The PDK used here is IHP SG13G2 with a modified .lib file: the timing, capacitance and power values were changed, while the .lef, .gds and wire RC files are unchanged. All results below are for the modified .lib, and differ from what the original PDK gives.

==> src/rtl/reduce_result_packer_pkg.sv <==
// Shared constants and types for the reduction result packer.
package reduce_result_packer_pkg;

    localparam int N_LANES    = 8;
    localparam int LANE_BITS  = 64;
    localparam int LANE_BYTES = LANE_BITS / 8;

    typedef logic [LANE_BITS-1:0]            lane_t;
    typedef logic [N_LANES*LANE_BITS-1:0]    beat_t;
    typedef logic [N_LANES*LANE_BYTES-1:0]   keep_t;

endpackage

==> src/rtl/reduce_pack_oreg.sv <==
// Single-entry valid/ready holding register for a packed beat (data, keep, last).
module reduce_pack_oreg #(
    parameter int DATA_W = 512,
    parameter int KEEP_W = 64
) (
    input  logic              aclk,
    input  logic              aresetn,
    input  logic              load,
    input  logic [DATA_W-1:0] load_data,
    input  logic [KEEP_W-1:0] load_keep,
    input  logic              load_last,
    output logic              load_ready,
    output logic              m_tvalid,
    input  logic              m_tready,
    output logic [DATA_W-1:0] m_tdata,
    output logic [KEEP_W-1:0] m_tkeep,
    output logic              m_tlast
);
    import reduce_result_packer_pkg::*;

    // The entry can take a new beat when empty or when its beat leaves this cycle.
    assign load_ready = ~m_tvalid | m_tready;

    // Hold the beat until the downstream handshake; a same-cycle load replaces it with no bubble.
    always_ff @(posedge aclk or negedge aresetn) begin
        if (!aresetn) begin
            m_tvalid <= 1'b0;
            m_tdata  <= '0;
            m_tkeep  <= '0;
            m_tlast  <= 1'b0;
        end else if (load) begin
            // NOTE: non-blocking assignments so every register samples pre-edge values.
            m_tvalid <= 1'b1;
            m_tdata  <= load_data;
            m_tkeep  <= load_keep;
            m_tlast  <= load_last;
        end else if (m_tready) begin
            m_tvalid <= 1'b0;
        end
    end

endmodule

==> src/rtl/reduce_result_packer.sv <==
// Packs a stream of reduction results into N_LANES-wide output beats.
module reduce_result_packer #(
    parameter int N_LANES   = reduce_result_packer_pkg::N_LANES,
    parameter int LANE_BITS = reduce_result_packer_pkg::LANE_BITS
) (
    input  logic                         aclk,
    input  logic                         aresetn,
    input  logic                         in_valid,
    output logic                         in_ready,
    input  logic [LANE_BITS-1:0]         in_data,
    input  logic                         in_last,
    output logic                         m_tvalid,
    input  logic                         m_tready,
    output logic [N_LANES*LANE_BITS-1:0] m_tdata,
    output logic [N_LANES*LANE_BITS/8-1:0] m_tkeep,
    output logic                         m_tlast,
    output logic [31:0]                  cnt_in,
    output logic [31:0]                  cnt_out
);
    import reduce_result_packer_pkg::*;

    localparam int LANE_B = LANE_BITS / 8;
    localparam int KEEP_W = N_LANES * LANE_B;
    localparam int DATA_W = N_LANES * LANE_BITS;
    localparam int IDX_W  = (N_LANES > 1) ? $clog2(N_LANES) : 1;
    localparam logic [IDX_W-1:0] LAST_IDX = IDX_W'(N_LANES - 1);

    logic [IDX_W-1:0]     lidx;
    logic [LANE_BITS-1:0] pbuf [N_LANES];
    logic                 accept;
    logic                 closing;
    logic [DATA_W-1:0]    beat;
    logic [KEEP_W-1:0]    beat_keep;

    assign accept  = in_valid & in_ready;
    assign closing = accept & (in_last | (lidx == LAST_IDX));

    // Assemble the completed beat: stored lanes below lidx, the incoming result at lidx, zeros above.
    always_comb begin
        // NOTE: defaults first so no path leaves beat/beat_keep unassigned (no latch).
        beat      = '0;
        beat_keep = '0;
        for (int i = 0; i < N_LANES; i++) begin
            if (IDX_W'(i) == lidx) begin
                beat[i*LANE_BITS +: LANE_BITS] = in_data;
            end else begin
                beat[i*LANE_BITS +: LANE_BITS] = pbuf[i];
            end
            if (IDX_W'(i) <= lidx) begin
                beat_keep[i*LANE_B +: LANE_B] = '1;
            end
        end
    end

    // Store accepted results lane by lane; a closing result empties the buffer for the next beat.
    always_ff @(posedge aclk or negedge aresetn) begin
        if (!aresetn) begin
            lidx <= '0;
            // NOTE: pbuf is reset (not left uninitialised) because lanes above lidx must read as zero in a short beat.
            for (int i = 0; i < N_LANES; i++) pbuf[i] <= '0;
        end else if (accept) begin
            if (closing) begin
                lidx <= '0;
                for (int i = 0; i < N_LANES; i++) pbuf[i] <= '0;
            end else begin
                pbuf[lidx] <= in_data;
                lidx       <= lidx + 1'b1;
            end
        end
    end

    // Count input and output handshakes; both wrap naturally at 32 bits.
    always_ff @(posedge aclk or negedge aresetn) begin
        if (!aresetn) begin
            cnt_in  <= '0;
            cnt_out <= '0;
        end else begin
            if (accept)              cnt_in  <= cnt_in + 32'd1;
            if (m_tvalid && m_tready) cnt_out <= cnt_out + 32'd1;
        end
    end

    reduce_pack_oreg #(
        .DATA_W (DATA_W),
        .KEEP_W (KEEP_W)
    ) u_oreg (
        .aclk       (aclk),
        .aresetn    (aresetn),
        .load       (closing),
        .load_data  (beat),
        .load_keep  (beat_keep),
        .load_last  (in_last),
        .load_ready (in_ready),
        .m_tvalid   (m_tvalid),
        .m_tready   (m_tready),
        .m_tdata    (m_tdata),
        .m_tkeep    (m_tkeep),
        .m_tlast    (m_tlast)
    );

endmodule

==> config.mk <==
export PLATFORM = ihp-sg13g2
export DESIGN_NAME = reduce_result_packer
export DESIGN_NICKNAME = d
export VERILOG_FILES = /design/src/rtl/reduce_result_packer_pkg.sv /design/src/rtl/reduce_pack_oreg.sv /design/src/rtl/reduce_result_packer.sv
export SDC_FILE = /design/constraint.sdc
export NUM_CORES = 2
export LEC_CHECK = 0
export BUFFER_PORTS_ARGS = -buffer_cell sg13g2_buf_2
export CAP_MARGIN = 20
export CORE_UTILIZATION = 45
export CTS_BUF_LIST = sg13g2_buf_16
export CTS_CLUSTER_DIAMETER = 100
export DETAILED_ROUTE_END_ITERATION = 6
export LIB_FILES = /design/modified/sg13g2_stdcell_typ_1p20V_25C.lib
export PLACE_DENSITY = 0.74
export SLEW_MARGIN = 20
export SYNTH_ARGS = -nofsm -noshare
export SYNTH_HDL_FRONTEND = slang
export SYNTH_SLANG_ARGS = --single-unit
==> constraint.sdc <==
create_clock -name aclk -period 1.6 [get_ports aclk]
set_input_delay 0 -clock aclk [delete_from_list [all_inputs] [get_ports aclk]]
set_output_delay 0 -clock aclk [all_outputs]
set_load 0.01 [all_outputs]
==> ihp-sg13g2_excerpts/config.mk <==
# Excerpt of ihp-sg13g2/config.mk
# A value set with ?= is a default, which the design's own settings replace.
export DONT_USE_CELLS += \
sg13g2_lgcp_1 \
sg13g2_sighold \
sg13g2_slgcp_1 \
sg13g2_dfrbp_2
export IO_PLACER_V ?= Metal2
export IO_PLACER_H ?= Metal3
export MIN_ROUTING_LAYER    ?= Metal2
export MAX_ROUTING_LAYER    ?= Metal5
==> ihp-sg13g2_excerpts/tech.lef <==
# Excerpt of ihp-sg13g2/lef/sg13g2_tech.lef
LAYER Metal1
  TYPE ROUTING ;
  DIRECTION HORIZONTAL ;
  PITCH 0.42 ;
  WIDTH 0.16 ;
END Metal1
LAYER Metal2
  TYPE ROUTING ;
  DIRECTION VERTICAL ;
  PITCH 0.48 ;
  WIDTH 0.20 ;
END Metal2
LAYER Metal3
  TYPE ROUTING ;
  DIRECTION HORIZONTAL ;
  PITCH 0.42 ;
  WIDTH 0.20 ;
END Metal3
LAYER Metal4
  TYPE ROUTING ;
  DIRECTION VERTICAL ;
  PITCH 0.48 ;
  WIDTH 0.20 ;
END Metal4
LAYER Metal5
  TYPE ROUTING ;
  DIRECTION HORIZONTAL ;
  PITCH 0.42 ;
  WIDTH 0.20 ;
END Metal5
# Excerpt of ihp-sg13g2/lef/sg13g2_stdcell.lef
SITE CoreSite
  CLASS CORE ;
  SIZE 0.48 BY 3.78 ;
END CoreSite
==> ihp-sg13g2_excerpts/setRC.tcl <==
# Excerpt of ihp-sg13g2/setRC.tcl
# Resistance in kohm and capacitance in pF, per um of wire. Final timing uses extracted values instead.
set_layer_rc -layer Metal2 -resistance 2.53519E-03 -capacitance 1.69121E-04
set_layer_rc -layer Metal3 -resistance 1.54329E-03 -capacitance 1.82832E-04
set_layer_rc -layer Metal4 -resistance 6.31424E-04 -capacitance 1.66454E-04
set_layer_rc -layer Metal5 -resistance 6.84051E-04 -capacitance 8.57431E-05
set_wire_rc -signal -resistance 2.07259E-03 -capacitance 1.73072E-04
set_wire_rc -clock -resistance 2.48603E-03 -capacitance 1.44812E-04
==> ihp-sg13g2_excerpts/modified/cells.lib <==
/* Modified .lib (not the original IHP SG13G2 values) */
/* An excerpt, not the whole library; the values are the modified ones that the flow read. It holds,
   for a selection of cell families, the type with the most total area after synthesis. It also
   covers part of the worst setup path after synthesis. Some of that path's arcs have their delay
   table, with only the index points near the path's slews and loads. Of an arc's conditions, only
   those that set its delay on the path are kept. Further tables are examples, with their first few
   index points only. Everything else is left out. */
/* /design/modified/sg13g2_stdcell_typ_1p20V_25C.lib (modified) */
library (sg13g2_stdcell_typ_1p20V_25C) {
  delay_model : table_lookup;
  capacitive_load_unit (1,pf);
  leakage_power_unit : "1pW";
  time_unit : "1ns";
  voltage_unit : "1V";
  nom_voltage : 1.2;
  power_lut_template (POWER_7x7ds1) {
    variable_1 : input_transition_time;
    variable_2 : total_output_net_capacitance;
  }
  lu_table_template (TIMING_DELAY_7x7ds1) {
    variable_1 : input_net_transition;
    variable_2 : total_output_net_capacitance;
  }
  power_lut_template (passive_POWER_7x1ds1) {
    variable_1 : input_transition_time;
  }
  cell (sg13g2_a21oi_1) {
    area : 9.072;
    cell_leakage_power : 54.949;
    pin (Y) {
      direction : "output";
      function : "!((A1*A2)+B1)";
      timing () {
        related_pin : "A1";
        timing_sense : negative_unate;
        timing_type : combinational;
        cell_rise (TIMING_DELAY_7x7ds1) {
          index_1 ("0.0186, 0.0966");
          index_2 ("0.001, 0.0234");
          values ( \
            "0.0511321, 0.194786", \
            "0.0791861, 0.230167" \
          );
        }
      }
    }
    pin (A1) {
      direction : "input";
      capacitance : 0.00403865;
    }
    pin (A2) {
      direction : "input";
      capacitance : 0.00408632;
    }
    pin (B1) {
      direction : "input";
      capacitance : 0.00385691;
    }
  }
  cell (sg13g2_and4_1) {
    area : 14.5152;
    cell_leakage_power : 71.3972;
    pin (X) {
      direction : "output";
      function : "(A*B*C*D)";
      timing () {
        related_pin : "A";
        timing_sense : positive_unate;
        timing_type : combinational;
        cell_rise (TIMING_DELAY_7x7ds1) {
          index_1 ("0.0186, 0.0966");
          index_2 ("0.001, 0.0234");
          values ( \
            "0.0876129, 0.15142", \
            "0.110772, 0.175108" \
          );
        }
      }
    }
    pin (A) {
      direction : "input";
      capacitance : 0.00267784;
    }
    pin (B) {
      direction : "input";
      capacitance : 0.00282024;
    }
    pin (C) {
      direction : "input";
      capacitance : 0.00281504;
    }
    pin (D) {
      direction : "input";
      capacitance : 0.00282404;
    }
  }
  cell (sg13g2_buf_1) {
    area : 7.2576;
    cell_leakage_power : 73.9124;
    pin (X) {
      direction : "output";
      function : "A";
    }
    pin (A) {
      direction : "input";
      capacitance : 0.00201442;
    }
  }
  cell (sg13g2_buf_8) {
    area : 23.5872;
    pin (X) {
      direction : "output";
      function : "A";
      timing () {
        related_pin : "A";
        timing_sense : positive_unate;
        timing_type : combinational;
        cell_rise (TIMING_DELAY_7x7ds1) {
          index_1 ("0.3294, 0.6408");
          index_2 ("0.001, 0.1872");
          values ( \
            "0.144613, 0.22023", \
            "0.190711, 0.27531" \
          );
        }
      }
    }
    pin (A) {
      direction : "input";
      capacitance : 0.00762354;
    }
  }
  cell (sg13g2_dfrbpq_1) {
    area : 48.9888;
    cell_leakage_power : 321.625;
    pin (Q) {
      direction : "output";
      function : "IQ";
      timing () {
        related_pin : "CLK";
        timing_sense : non_unate;
        timing_type : rising_edge;
        cell_rise (TIMING_DELAY_7x7ds1) {
          index_1 ("0.0186, 0.0966");
          index_2 ("0.0234, 0.039");
          values ( \
            "0.208263, 0.24898", \
            "0.24412, 0.284946" \
          );
        }
      }
    }
    pin (CLK) {
      direction : "input";
      capacitance : 0.00318513;
      internal_power () {
        rise_power (passive_POWER_7x1ds1) {
          index_1 ("0.0186, 0.0966, 0.174");
          values ( \
            "0.00839557, 0.00810198, 0.00812204" \
          );
        }
      }
    }
    pin (D) {
      direction : "input";
      capacitance : 0.00163256;
    }
    pin (RESET_B) {
      direction : "input";
      capacitance : 0.00584966;
    }
    ff (IQ,IQN) {
      clear : "RESET_B'";
      clocked_on : "CLK";
      next_state : "D";
    }
  }
  cell (sg13g2_inv_1) {
    area : 5.4432;
    cell_leakage_power : 30.8716;
    pin (Y) {
      direction : "output";
      function : "!(A)";
      timing () {
        related_pin : "A";
        timing_sense : negative_unate;
        timing_type : combinational;
        cell_rise (TIMING_DELAY_7x7ds1) {
          index_1 ("0.0186, 0.0966, 0.174");
          index_2 ("0.001, 0.0234, 0.039");
          values ( \
            "0.0160405, 0.0662196, 0.0999469", \
            "0.0310701, 0.0993556, 0.134427", \
            "0.0385783, 0.125603, 0.164765" \
          );
        }
      }
    }
    pin (A) {
      direction : "input";
      capacitance : 0.00301082;
    }
  }
  cell (sg13g2_mux2_1) {
    area : 18.144;
    cell_leakage_power : 165.047;
    pin (X) {
      direction : "output";
      function : "(!S*A0)+(S*A1)";
      timing () {
        related_pin : "A0";
        timing_sense : positive_unate;
        timing_type : combinational;
        cell_rise (TIMING_DELAY_7x7ds1) {
          index_1 ("0.0186, 0.0966");
          index_2 ("0.001, 0.0234");
          values ( \
            "0.0707639, 0.134018", \
            "0.102573, 0.166126" \
          );
        }
      }
      internal_power () {
        related_pin : "S";
        rise_power (POWER_7x7ds1) {
          index_1 ("0.0186, 0.0966");
          index_2 ("0.001, 0.0234, 0.039");
          values ( \
            "0.010166, 0.0105923, 0.0106231", \
            "0.0100637, 0.0104683, 0.0105337" \
          );
        }
      }
    }
    pin (A0) {
      direction : "input";
      capacitance : 0.0035313;
    }
    pin (A1) {
      direction : "input";
      capacitance : 0.00366345;
    }
    pin (S) {
      direction : "input";
      capacitance : 0.00641389;
    }
  }
  cell (sg13g2_nand3_1) {
    area : 9.072;
    cell_leakage_power : 50.5672;
    pin (Y) {
      direction : "output";
      function : "!(A*B*C)";
    }
    pin (A) {
      direction : "input";
      capacitance : 0.00336933;
    }
    pin (B) {
      direction : "input";
      capacitance : 0.0035211;
    }
    pin (C) {
      direction : "input";
      capacitance : 0.00348563;
    }
  }
  cell (sg13g2_nand4_1) {
    area : 10.8864;
    pin (Y) {
      direction : "output";
      function : "!(A*B*C*D)";
      timing () {
        related_pin : "B";
        timing_sense : negative_unate;
        timing_type : combinational;
        cell_fall (TIMING_DELAY_7x7ds1) {
          index_1 ("0.0186, 0.0966");
          index_2 ("0.001, 0.0234, 0.039");
          values ( \
            "0.0897412, 0.313989, 0.46813", \
            "0.122352, 0.354344, 0.50924" \
          );
        }
      }
    }
    pin (A) {
      direction : "input";
      capacitance : 0.00335911;
    }
    pin (B) {
      direction : "input";
      capacitance : 0.0035221;
    }
    pin (C) {
      direction : "input";
      capacitance : 0.00354401;
    }
    pin (D) {
      direction : "input";
      capacitance : 0.00350923;
    }
  }
  cell (sg13g2_nor2_1) {
    area : 7.2576;
    cell_leakage_power : 55.5587;
    pin (Y) {
      direction : "output";
      function : "!(A+B)";
    }
    pin (A) {
      direction : "input";
      capacitance : 0.0040441;
    }
    pin (B) {
      direction : "input";
      capacitance : 0.00388235;
    }
  }
  cell (sg13g2_nor4_2) {
    area : 21.7728;
    pin (Y) {
      direction : "output";
      function : "!(A+B+C+D)";
      timing () {
        related_pin : "A";
        timing_sense : negative_unate;
        timing_type : combinational;
        cell_rise (TIMING_DELAY_7x7ds1) {
          index_1 ("0.0186, 0.0966, 0.174");
          index_2 ("0.001, 0.0468");
          values ( \
            "0.139005, 0.482643", \
            "0.170825, 0.51515", \
            "0.191642, 0.539567" \
          );
        }
      }
    }
    pin (A) {
      direction : "input";
      capacitance : 0.00765931;
    }
    pin (B) {
      direction : "input";
      capacitance : 0.00760382;
    }
    pin (C) {
      direction : "input";
      capacitance : 0.00754384;
    }
    pin (D) {
      direction : "input";
      capacitance : 0.00736018;
    }
  }
  cell (sg13g2_o21ai_1) {
    area : 9.072;
    cell_leakage_power : 65.8528;
    pin (Y) {
      direction : "output";
      function : "!((A1+A2)*B1)";
      timing () {
        related_pin : "A1";
        timing_sense : negative_unate;
        timing_type : combinational;
        cell_rise (TIMING_DELAY_7x7ds1) {
          index_1 ("0.0186, 0.0966");
          index_2 ("0.001, 0.0234, 0.039");
          values ( \
            "0.0648363, 0.216918, 0.321054", \
            "0.0924879, 0.248351, 0.352762" \
          );
        }
      }
      internal_power () {
        related_pin : "B1";
        rise_power (POWER_7x7ds1) {
          index_1 ("0.0186, 0.0966");
          index_2 ("0.001, 0.0234, 0.039");
          values ( \
            "0.00195054, 0.00254204, 0.00253326", \
            "0.0017739, 0.00227019, 0.00231508" \
          );
        }
      }
    }
    pin (A1) {
      direction : "input";
      capacitance : 0.00330412;
    }
    pin (A2) {
      direction : "input";
      capacitance : 0.00327379;
    }
    pin (B1) {
      direction : "input";
      capacitance : 0.00314544;
    }
  }
  cell (sg13g2_or2_1) {
    area : 9.072;
    cell_leakage_power : 55.1496;
    pin (X) {
      direction : "output";
      function : "(A+B)";
      timing () {
        related_pin : "A";
        timing_sense : positive_unate;
        timing_type : combinational;
        cell_rise (TIMING_DELAY_7x7ds1) {
          index_1 ("0.0186, 0.0966");
          index_2 ("0.001, 0.0234");
          values ( \
            "0.0670764, 0.145586", \
            "0.111301, 0.190433" \
          );
        }
      }
    }
    pin (A) {
      direction : "input";
      capacitance : 0.0021725;
    }
    pin (B) {
      direction : "input";
      capacitance : 0.00202147;
    }
  }
  cell (sg13g2_xnor2_1) {
    area : 14.5152;
    cell_leakage_power : 138.285;
    pin (Y) {
      direction : "output";
      function : "!(A^B)";
      timing () {
        related_pin : "B";
        timing_sense : positive_unate;
        timing_type : combinational;
        when : "A";
        cell_fall (TIMING_DELAY_7x7ds1) {
          index_1 ("0.0966, 0.174, 0.3294");
          index_2 ("0.001, 0.0234, 0.039");
          values ( \
            "0.134106, 0.254931, 0.337287", \
            "0.160925, 0.283243, 0.365571", \
            "0.199376, 0.325098, 0.407216" \
          );
        }
      }
    }
    pin (A) {
      direction : "input";
      capacitance : 0.00618397;
    }
    pin (B) {
      direction : "input";
      capacitance : 0.00559714;
    }
  }
}
(results with the modified .lib)
# After elaboration in Yosys (flattened, before gate mapping)
# Index checks and enable logic that the tools add are counted.
# totals
input_bits	69
ff_bits	1157
wordCells	67
out_inout_bits	643
# op_classes
n_reduce_logical	4
addsub	3
n_lt_le_gt_ge	9
muxes	22
bitwise_logic	6
n_eq_ne	8
# op_table
cell	count
64-bit two-way mux	9
512-bit bitwise mux	1
512-bit two-way mux	1
64-bit demux with 3-bit select	1
32-bit by 1-bit adder with 32-bit output, second input constant	2
8-bit two-way mux	7
3-bit equality test, first input constant	4
3-bit less-or-equal comparator, first input constant	4
2-bit by 3-bit equality test with 1-bit output, first input constant	2
2-bit by 3-bit less-or-equal comparator with 1-bit output, first input constant	2
4-bit greater-or-equal comparator, second input constant	1
4-bit by 1-bit less-than comparator with 1-bit output, second input constant	1
3-bit NOT with 4-bit output	1
3-bit by 1-bit adder with 3-bit output, second input constant	1
1-bit by 3-bit equality test with 1-bit output, first input constant	1
3-bit equality test, second input constant	1
1-bit by 3-bit less-or-equal comparator with 1-bit output, first input constant	1
3-bit logical NOT	1
3-bit two-way mux	1
1-bit AND	2
1-bit logical AND	2
1-bit two-way mux	2
1-bit OR	2
2-bit nonzero test	1
1-bit NOT	1

# Depth between registers and ports, before layout
# logic_depth
word_depth	7
ltp_mapped	10
depth_no_buf	5

# Hierarchy
# Synthesis repeated with hierarchy kept, for this count alone.
# unflattened
hier_cells	4118
area_unflattened_um2	92002.8
# by_module_without_submodules
mod	cells_per_inst	seq_area_each_um2	area_per_inst_um2	instances
reduce_result_packer	2895	28364.5	51556.2	1
reduce_pack_oreg	1223	28315.5	40446.6	1

# Worst setup path after synthesis
# OpenSTA, ideal clock, no wires.
# synth_timing
path_kind	reg-to-reg
start	reg u_oreg.m_tvalid
end	reg cnt_out[26]
required_ns	1.480
n_path_buf	3
path_stages_with_launch	8
setup_slack_ns	0.149
period_less_slack_ns	1.451
setup_ns	0.120
arrival_time_ns	1.330
cell_sequence	dfrbpq_1 buf_16 nand4_1 buf_4 nor4_2 buf_8 nand4_1 xnor2_1
# synth_via
elab_chain_len	1
# synth_lines
item	line	text
from (decl)	reduce_pack_oreg.sv:13	output logic m_tvalid,
from (signal assigned)	reduce_pack_oreg.sv:27	m_tvalid <= 1'b0;
from (signal assigned)	reduce_pack_oreg.sv:33	m_tvalid <= 1'b1;
from (signal assigned)	reduce_pack_oreg.sv:38	m_tvalid <= 1'b0;
1-bit logical AND	reduce_result_packer.sv:79	if (m_tvalid && m_tready) cnt_out <= cnt_out + 32'd1;
to (signal assigned)	reduce_result_packer.sv:79	
to (decl)	reduce_result_packer.sv:18	output logic [31:0] cnt_out
# No other way between the ends.
# A chain may end at the register's enable or synchronous reset.

# Worst setup path after layout
# layout_timing
start	reg lidx[0]
end	reg u_oreg.m_tdata[214]
# layout_via
elab_chain_len	3
word_cells_on_any_way	5
cone_classes	eq/ne: 2; mux: 1; bitwise: 2
# layout_lines
item	line	text
from (decl)	reduce_result_packer.sv:28	logic [IDX_W-1:0] lidx;
from (signal assigned)	reduce_result_packer.sv:67	lidx <= lidx + 1'b1;
3-bit equality test	reduce_result_packer.sv:36	assign closing = accept & (in_last | (lidx == LAST_IDX));
1-bit OR	reduce_result_packer.sv:36	
1-bit AND	reduce_result_packer.sv:36	
to (signal assigned)	reduce_pack_oreg.sv:34	m_tdata <= load_data;
to (decl)	reduce_pack_oreg.sv:15	output logic [DATA_W-1:0] m_tdata,
# Parallel ways exist; a longest one is shown, timed or not.

# Cells and area after synthesis, for the excerpt's cell types
# synth_cells_by_type
cell_type	count	area_um2
dfrbpq_1	1101	53936.7
mux2_1	641	11630.3
o21ai_1	451	4091.5
nand3_1	283	2567.4
inv_1	465	2531.1
a21oi_1	266	2413.2
buf_1	307	2228.1
nor2_1	272	1974.1
xnor2_1	45	653.2
nand4_1	16	174.2
and4_1	9	130.6
buf_8	3	70.8
nor4_2	2	43.5
or2_1	3	27.2
other types (17)	706	6519.7
total	4570	88991.4

# Cell delays on the worst setup path before layout
# OpenSTA, ideal clock, no wires.
# synth_launch
path_kind	reg-to-reg
launch_clock_arrival_ns	0.0000
# synth_arcs
cell_type	arc	edge_in_out	input_slew_ns	load_pF	arc_delay_ns
dfrbpq_1	CLK to Q	rise to rise	0.0000	0.0254	0.2050
buf_16	A to X	rise to rise	0.1046	0.0180	0.0936
nand4_1	D to Y	rise to fall	0.0213	0.0032	0.1272
buf_4	A to X	fall to fall	0.1036	0.0216	0.1096
nor4_2	A to Y	fall to rise	0.0320	0.0265	0.3356
buf_8	A to X	rise to rise	0.3548	0.0352	0.1624
nand4_1	B to Y	rise to fall	0.0427	0.0056	0.1461
xnor2_1	B to Y	fall to fall	0.1352	0.0016	0.1510
# synth_capture
arrival_time_ns	1.3304
required_ns	1.4798
setup_slack_ns	0.1494

(results with the modified .lib)
==> metrics <==
status=finished with violations; failing checks=max-fanout violations; DRC viols=0; antenna violations before repair=1; vias in the first global route=39050; share of layout cells above drive strength 1=21.15%; Post-Syn Area per Cell=19.47 um2; insertion delay to the later sink of the worst-skew pair=0.38 ns; total power=74.19 mW; Seq/Total Area, Yosys=60.61%; Final Skew=0.01531 ns; max_slew headroom=85.32%; Die W=479.7 um; Area contributors post-synth=dfrbpq_1 61%, mux2_1 13%, o21ai_1 4.6%; gr ovfl total=0; startpoint types=flip-flop; final number of setup-violating endpoints=0; reg2reg end=u_oreg.m_tdata[214]$_DFFE_PN0P_; Synth Net Count=4639; crit share post-route=94.24%; clk buf depth=4; top sig layer=Metal5; FP Rows=117; RSZ-0062 raised after global routing=no; total die area=0.2301 mm2; reg2reg start=lidx[0]$_DFFE_PN0P_; Hold WC Path Type=primary input to asynchronous set/reset pin; max cap viols=0; final wirelength=218.0 mm; CP Capture Type=flip-flop; DR vias=38130; Synth area leader=dfrbpq_1; Slew Viols, Final=0; max frequency=0.6632 GHz; Nets=5987; CTS root buf=buf_16; Fillers=9794; critical path class=flip-flop to flip-flop; CORE AREA=0.1964 mm2; number of max-fanout violations in the final report=1; first-pass GRT wire length=317.3 mm; synthesized area=0.08900 mm2; Hold Fails Final Rpt=0; Via density=6.432; pre-CTS WS=-0.03164 ns; WL Metal3=99.53 mm; Synth top area share=60.61%; CTS sink cnt=1101; Detail Route Antenna Nets=0; Starting Density=45.32%; Well Taps=0; CTS H-Tree Depth=5; Post-synth top cells=1101 x dfrbpq_1, 641 x mux2_1, 465 x inv_1; IO Count=712; initial DRC count=2389; Worst Reg-to-Reg Cells=9; min cycle time layout=1.508 ns; HPWL Detailed=169.0 mm; final core occ=55.94%; Worst EP arrival=1.76 ns; Total GRT Usage=11.93%; Peak supply drop=0.01680 V; drt pass-1 iters=5; Die Y=479.7 um; ANT cells=0; CTS tree=done; most frequent cell after synthesis=dfrbpq_1; Seq cells post-synth=1101; wire length on Metal2=109.1 mm; required time of the critical path=1.85 ns; Power Density=675.4 mW/mm2; Reg2Reg Setup Slack=0.09 ns; clock buffers created by TritonCTS=187; routed wl Metal4=9.045 mm; setup slack after layout=0.09218 ns; cells after synthesis=4570; Pleak=3419 nW; CTS clk-pin slew, worst paths=0.02 ns; Routed WL per cell=36.77 um; CP max FO=8; synth unique cells=31; Port Buffers=711; ys flop type=dfrbpq_1; YS warnings=1; GPL Wtd Cong=0.5804; area delta synth->final=23.42%; largest net degree at the start of global routing=17; worst-margin pin slew=0.3680 ns
-- sequential cells by signal, summed over array words and instances (netlist names) --
name,cells
pbuf,512
u_oreg.m_tdata,512
cnt_in,32
cnt_out,32
u_oreg.m_tkeep,8
lidx,3
u_oreg.m_tlast,1
u_oreg.m_tvalid,1
-- cell usage in the layout, fill, tap and decap left out, types with 54 or more instances in the layout --
cell           instances
dfrbpq_1            1100
nor2_1               272
nand2_1              219
buf_16               197
nand3_1              283
buf_2                909
a21oi_1              266
inv_1                465
mux2_1               641
buf_1                578
buf_4                 54
a22oi_1              129
buf_8                 83
nor2b_1               68
o21ai_1              451
dlygate4sd3_1         67
-- worst max-delay path by stage --
stage	start	endpoint	slack [ns]	cells past startpoint
after floorplan	u_oreg.m_tvalid$_DFFE_PN0P_	cnt_out[26]$_DFFE_PN0P_	0.15	7
after global placement	u_oreg.m_tvalid$_DFFE_PN0P_	pbuf[378]$_DFFE_PN0P_	-0.02	8
after detailed placement	u_oreg.m_tvalid$_DFFE_PN0P_	pbuf[378]$_DFFE_PN0P_	-0.03	8
after CTS	u_oreg.m_tvalid$_DFFE_PN0P_	pbuf[363]$_DFFE_PN0P_	0.006	8
after global routing	lidx[0]$_DFFE_PN0P_	u_oreg.m_tdata[11]$_DFFE_PN0P_	0.005	10
final	lidx[0]$_DFFE_PN0P_	u_oreg.m_tdata[214]$_DFFE_PN0P_	0.09	9
-- area by class of cell --
class / count / area [um2] / share of cell area (%)
inverters: 465 / 2533 / 2.306
flip-flops and latches: 1101 / 53940 / 49.11
clock buffers: 197 / 8936 / 8.135
clock inverters: 2 / 12.70 / 0.01156
repair buffers: 1691 / 16280 / 14.82
multi-input cells: 2472 / 28150 / 25.62
-- repair_timing --
action	CTS	global route
pin swaps	0	4
setup endpoints to repair	8	275
gates cloned	0	0
endpoints found under the hold margin	578	0
setup buffers	0	4
gates resized for setup	1	22
hold buffers	67	0
-- power breakdown --
part,switching (mW),internal [mW]
clock network,8.75,21.3
logic,5.48,5.23
registers,1.58,31.8
-- logic make-up (layout without fill, tap and decap cells) --
group,Yosys count,after routing,share of synthesized area [%]
xor+xnor,64,64,1.044
flops,1101,1101,60.61
buf+inv,997,2355,7.799
mux,641,641,13.07
compound gates,852,852,8.970
simple gates,915,915,8.510
-- metal layers --
metal | vias to the layer above | GRT usage [%]
Metal3 | 1100 | 19.67
Metal4 | 21 | 0.6083
Metal1 | 18770 | -
Metal5 | - | 0.02512
Metal2 | 18240 | 28.15
-- per-stage QoR --
stage / hold slack, ns / cells / TNS [ns] / area (um2)
global route: 0.03120 / 5928 / 0 / 109800
CTS: 0.04533 / 5924 / 0 / 109700
finish: 0.09435 / 5928 / 0 / 109800
global placement: 0.2057 / 5654 / -0.07018 / 99670
floorplan: 0.09119 / 4570 / 0 / 89000
detailed placement: 0.2074 / 5658 / -0.1253 / 99700
-- worst max-delay path: stages, from the launching register on --
cell	delay [ns]
dfrbpq_1	0.17
nand3_1	0.15
a221oi_1	0.26
buf_1	0.13
buf_8	0.10
buf_2	0.12
buf_2	0.08
buf_1	0.18
buf_1	0.12
a21oi_1	0.07
Power figures use the tool's default switching activity.
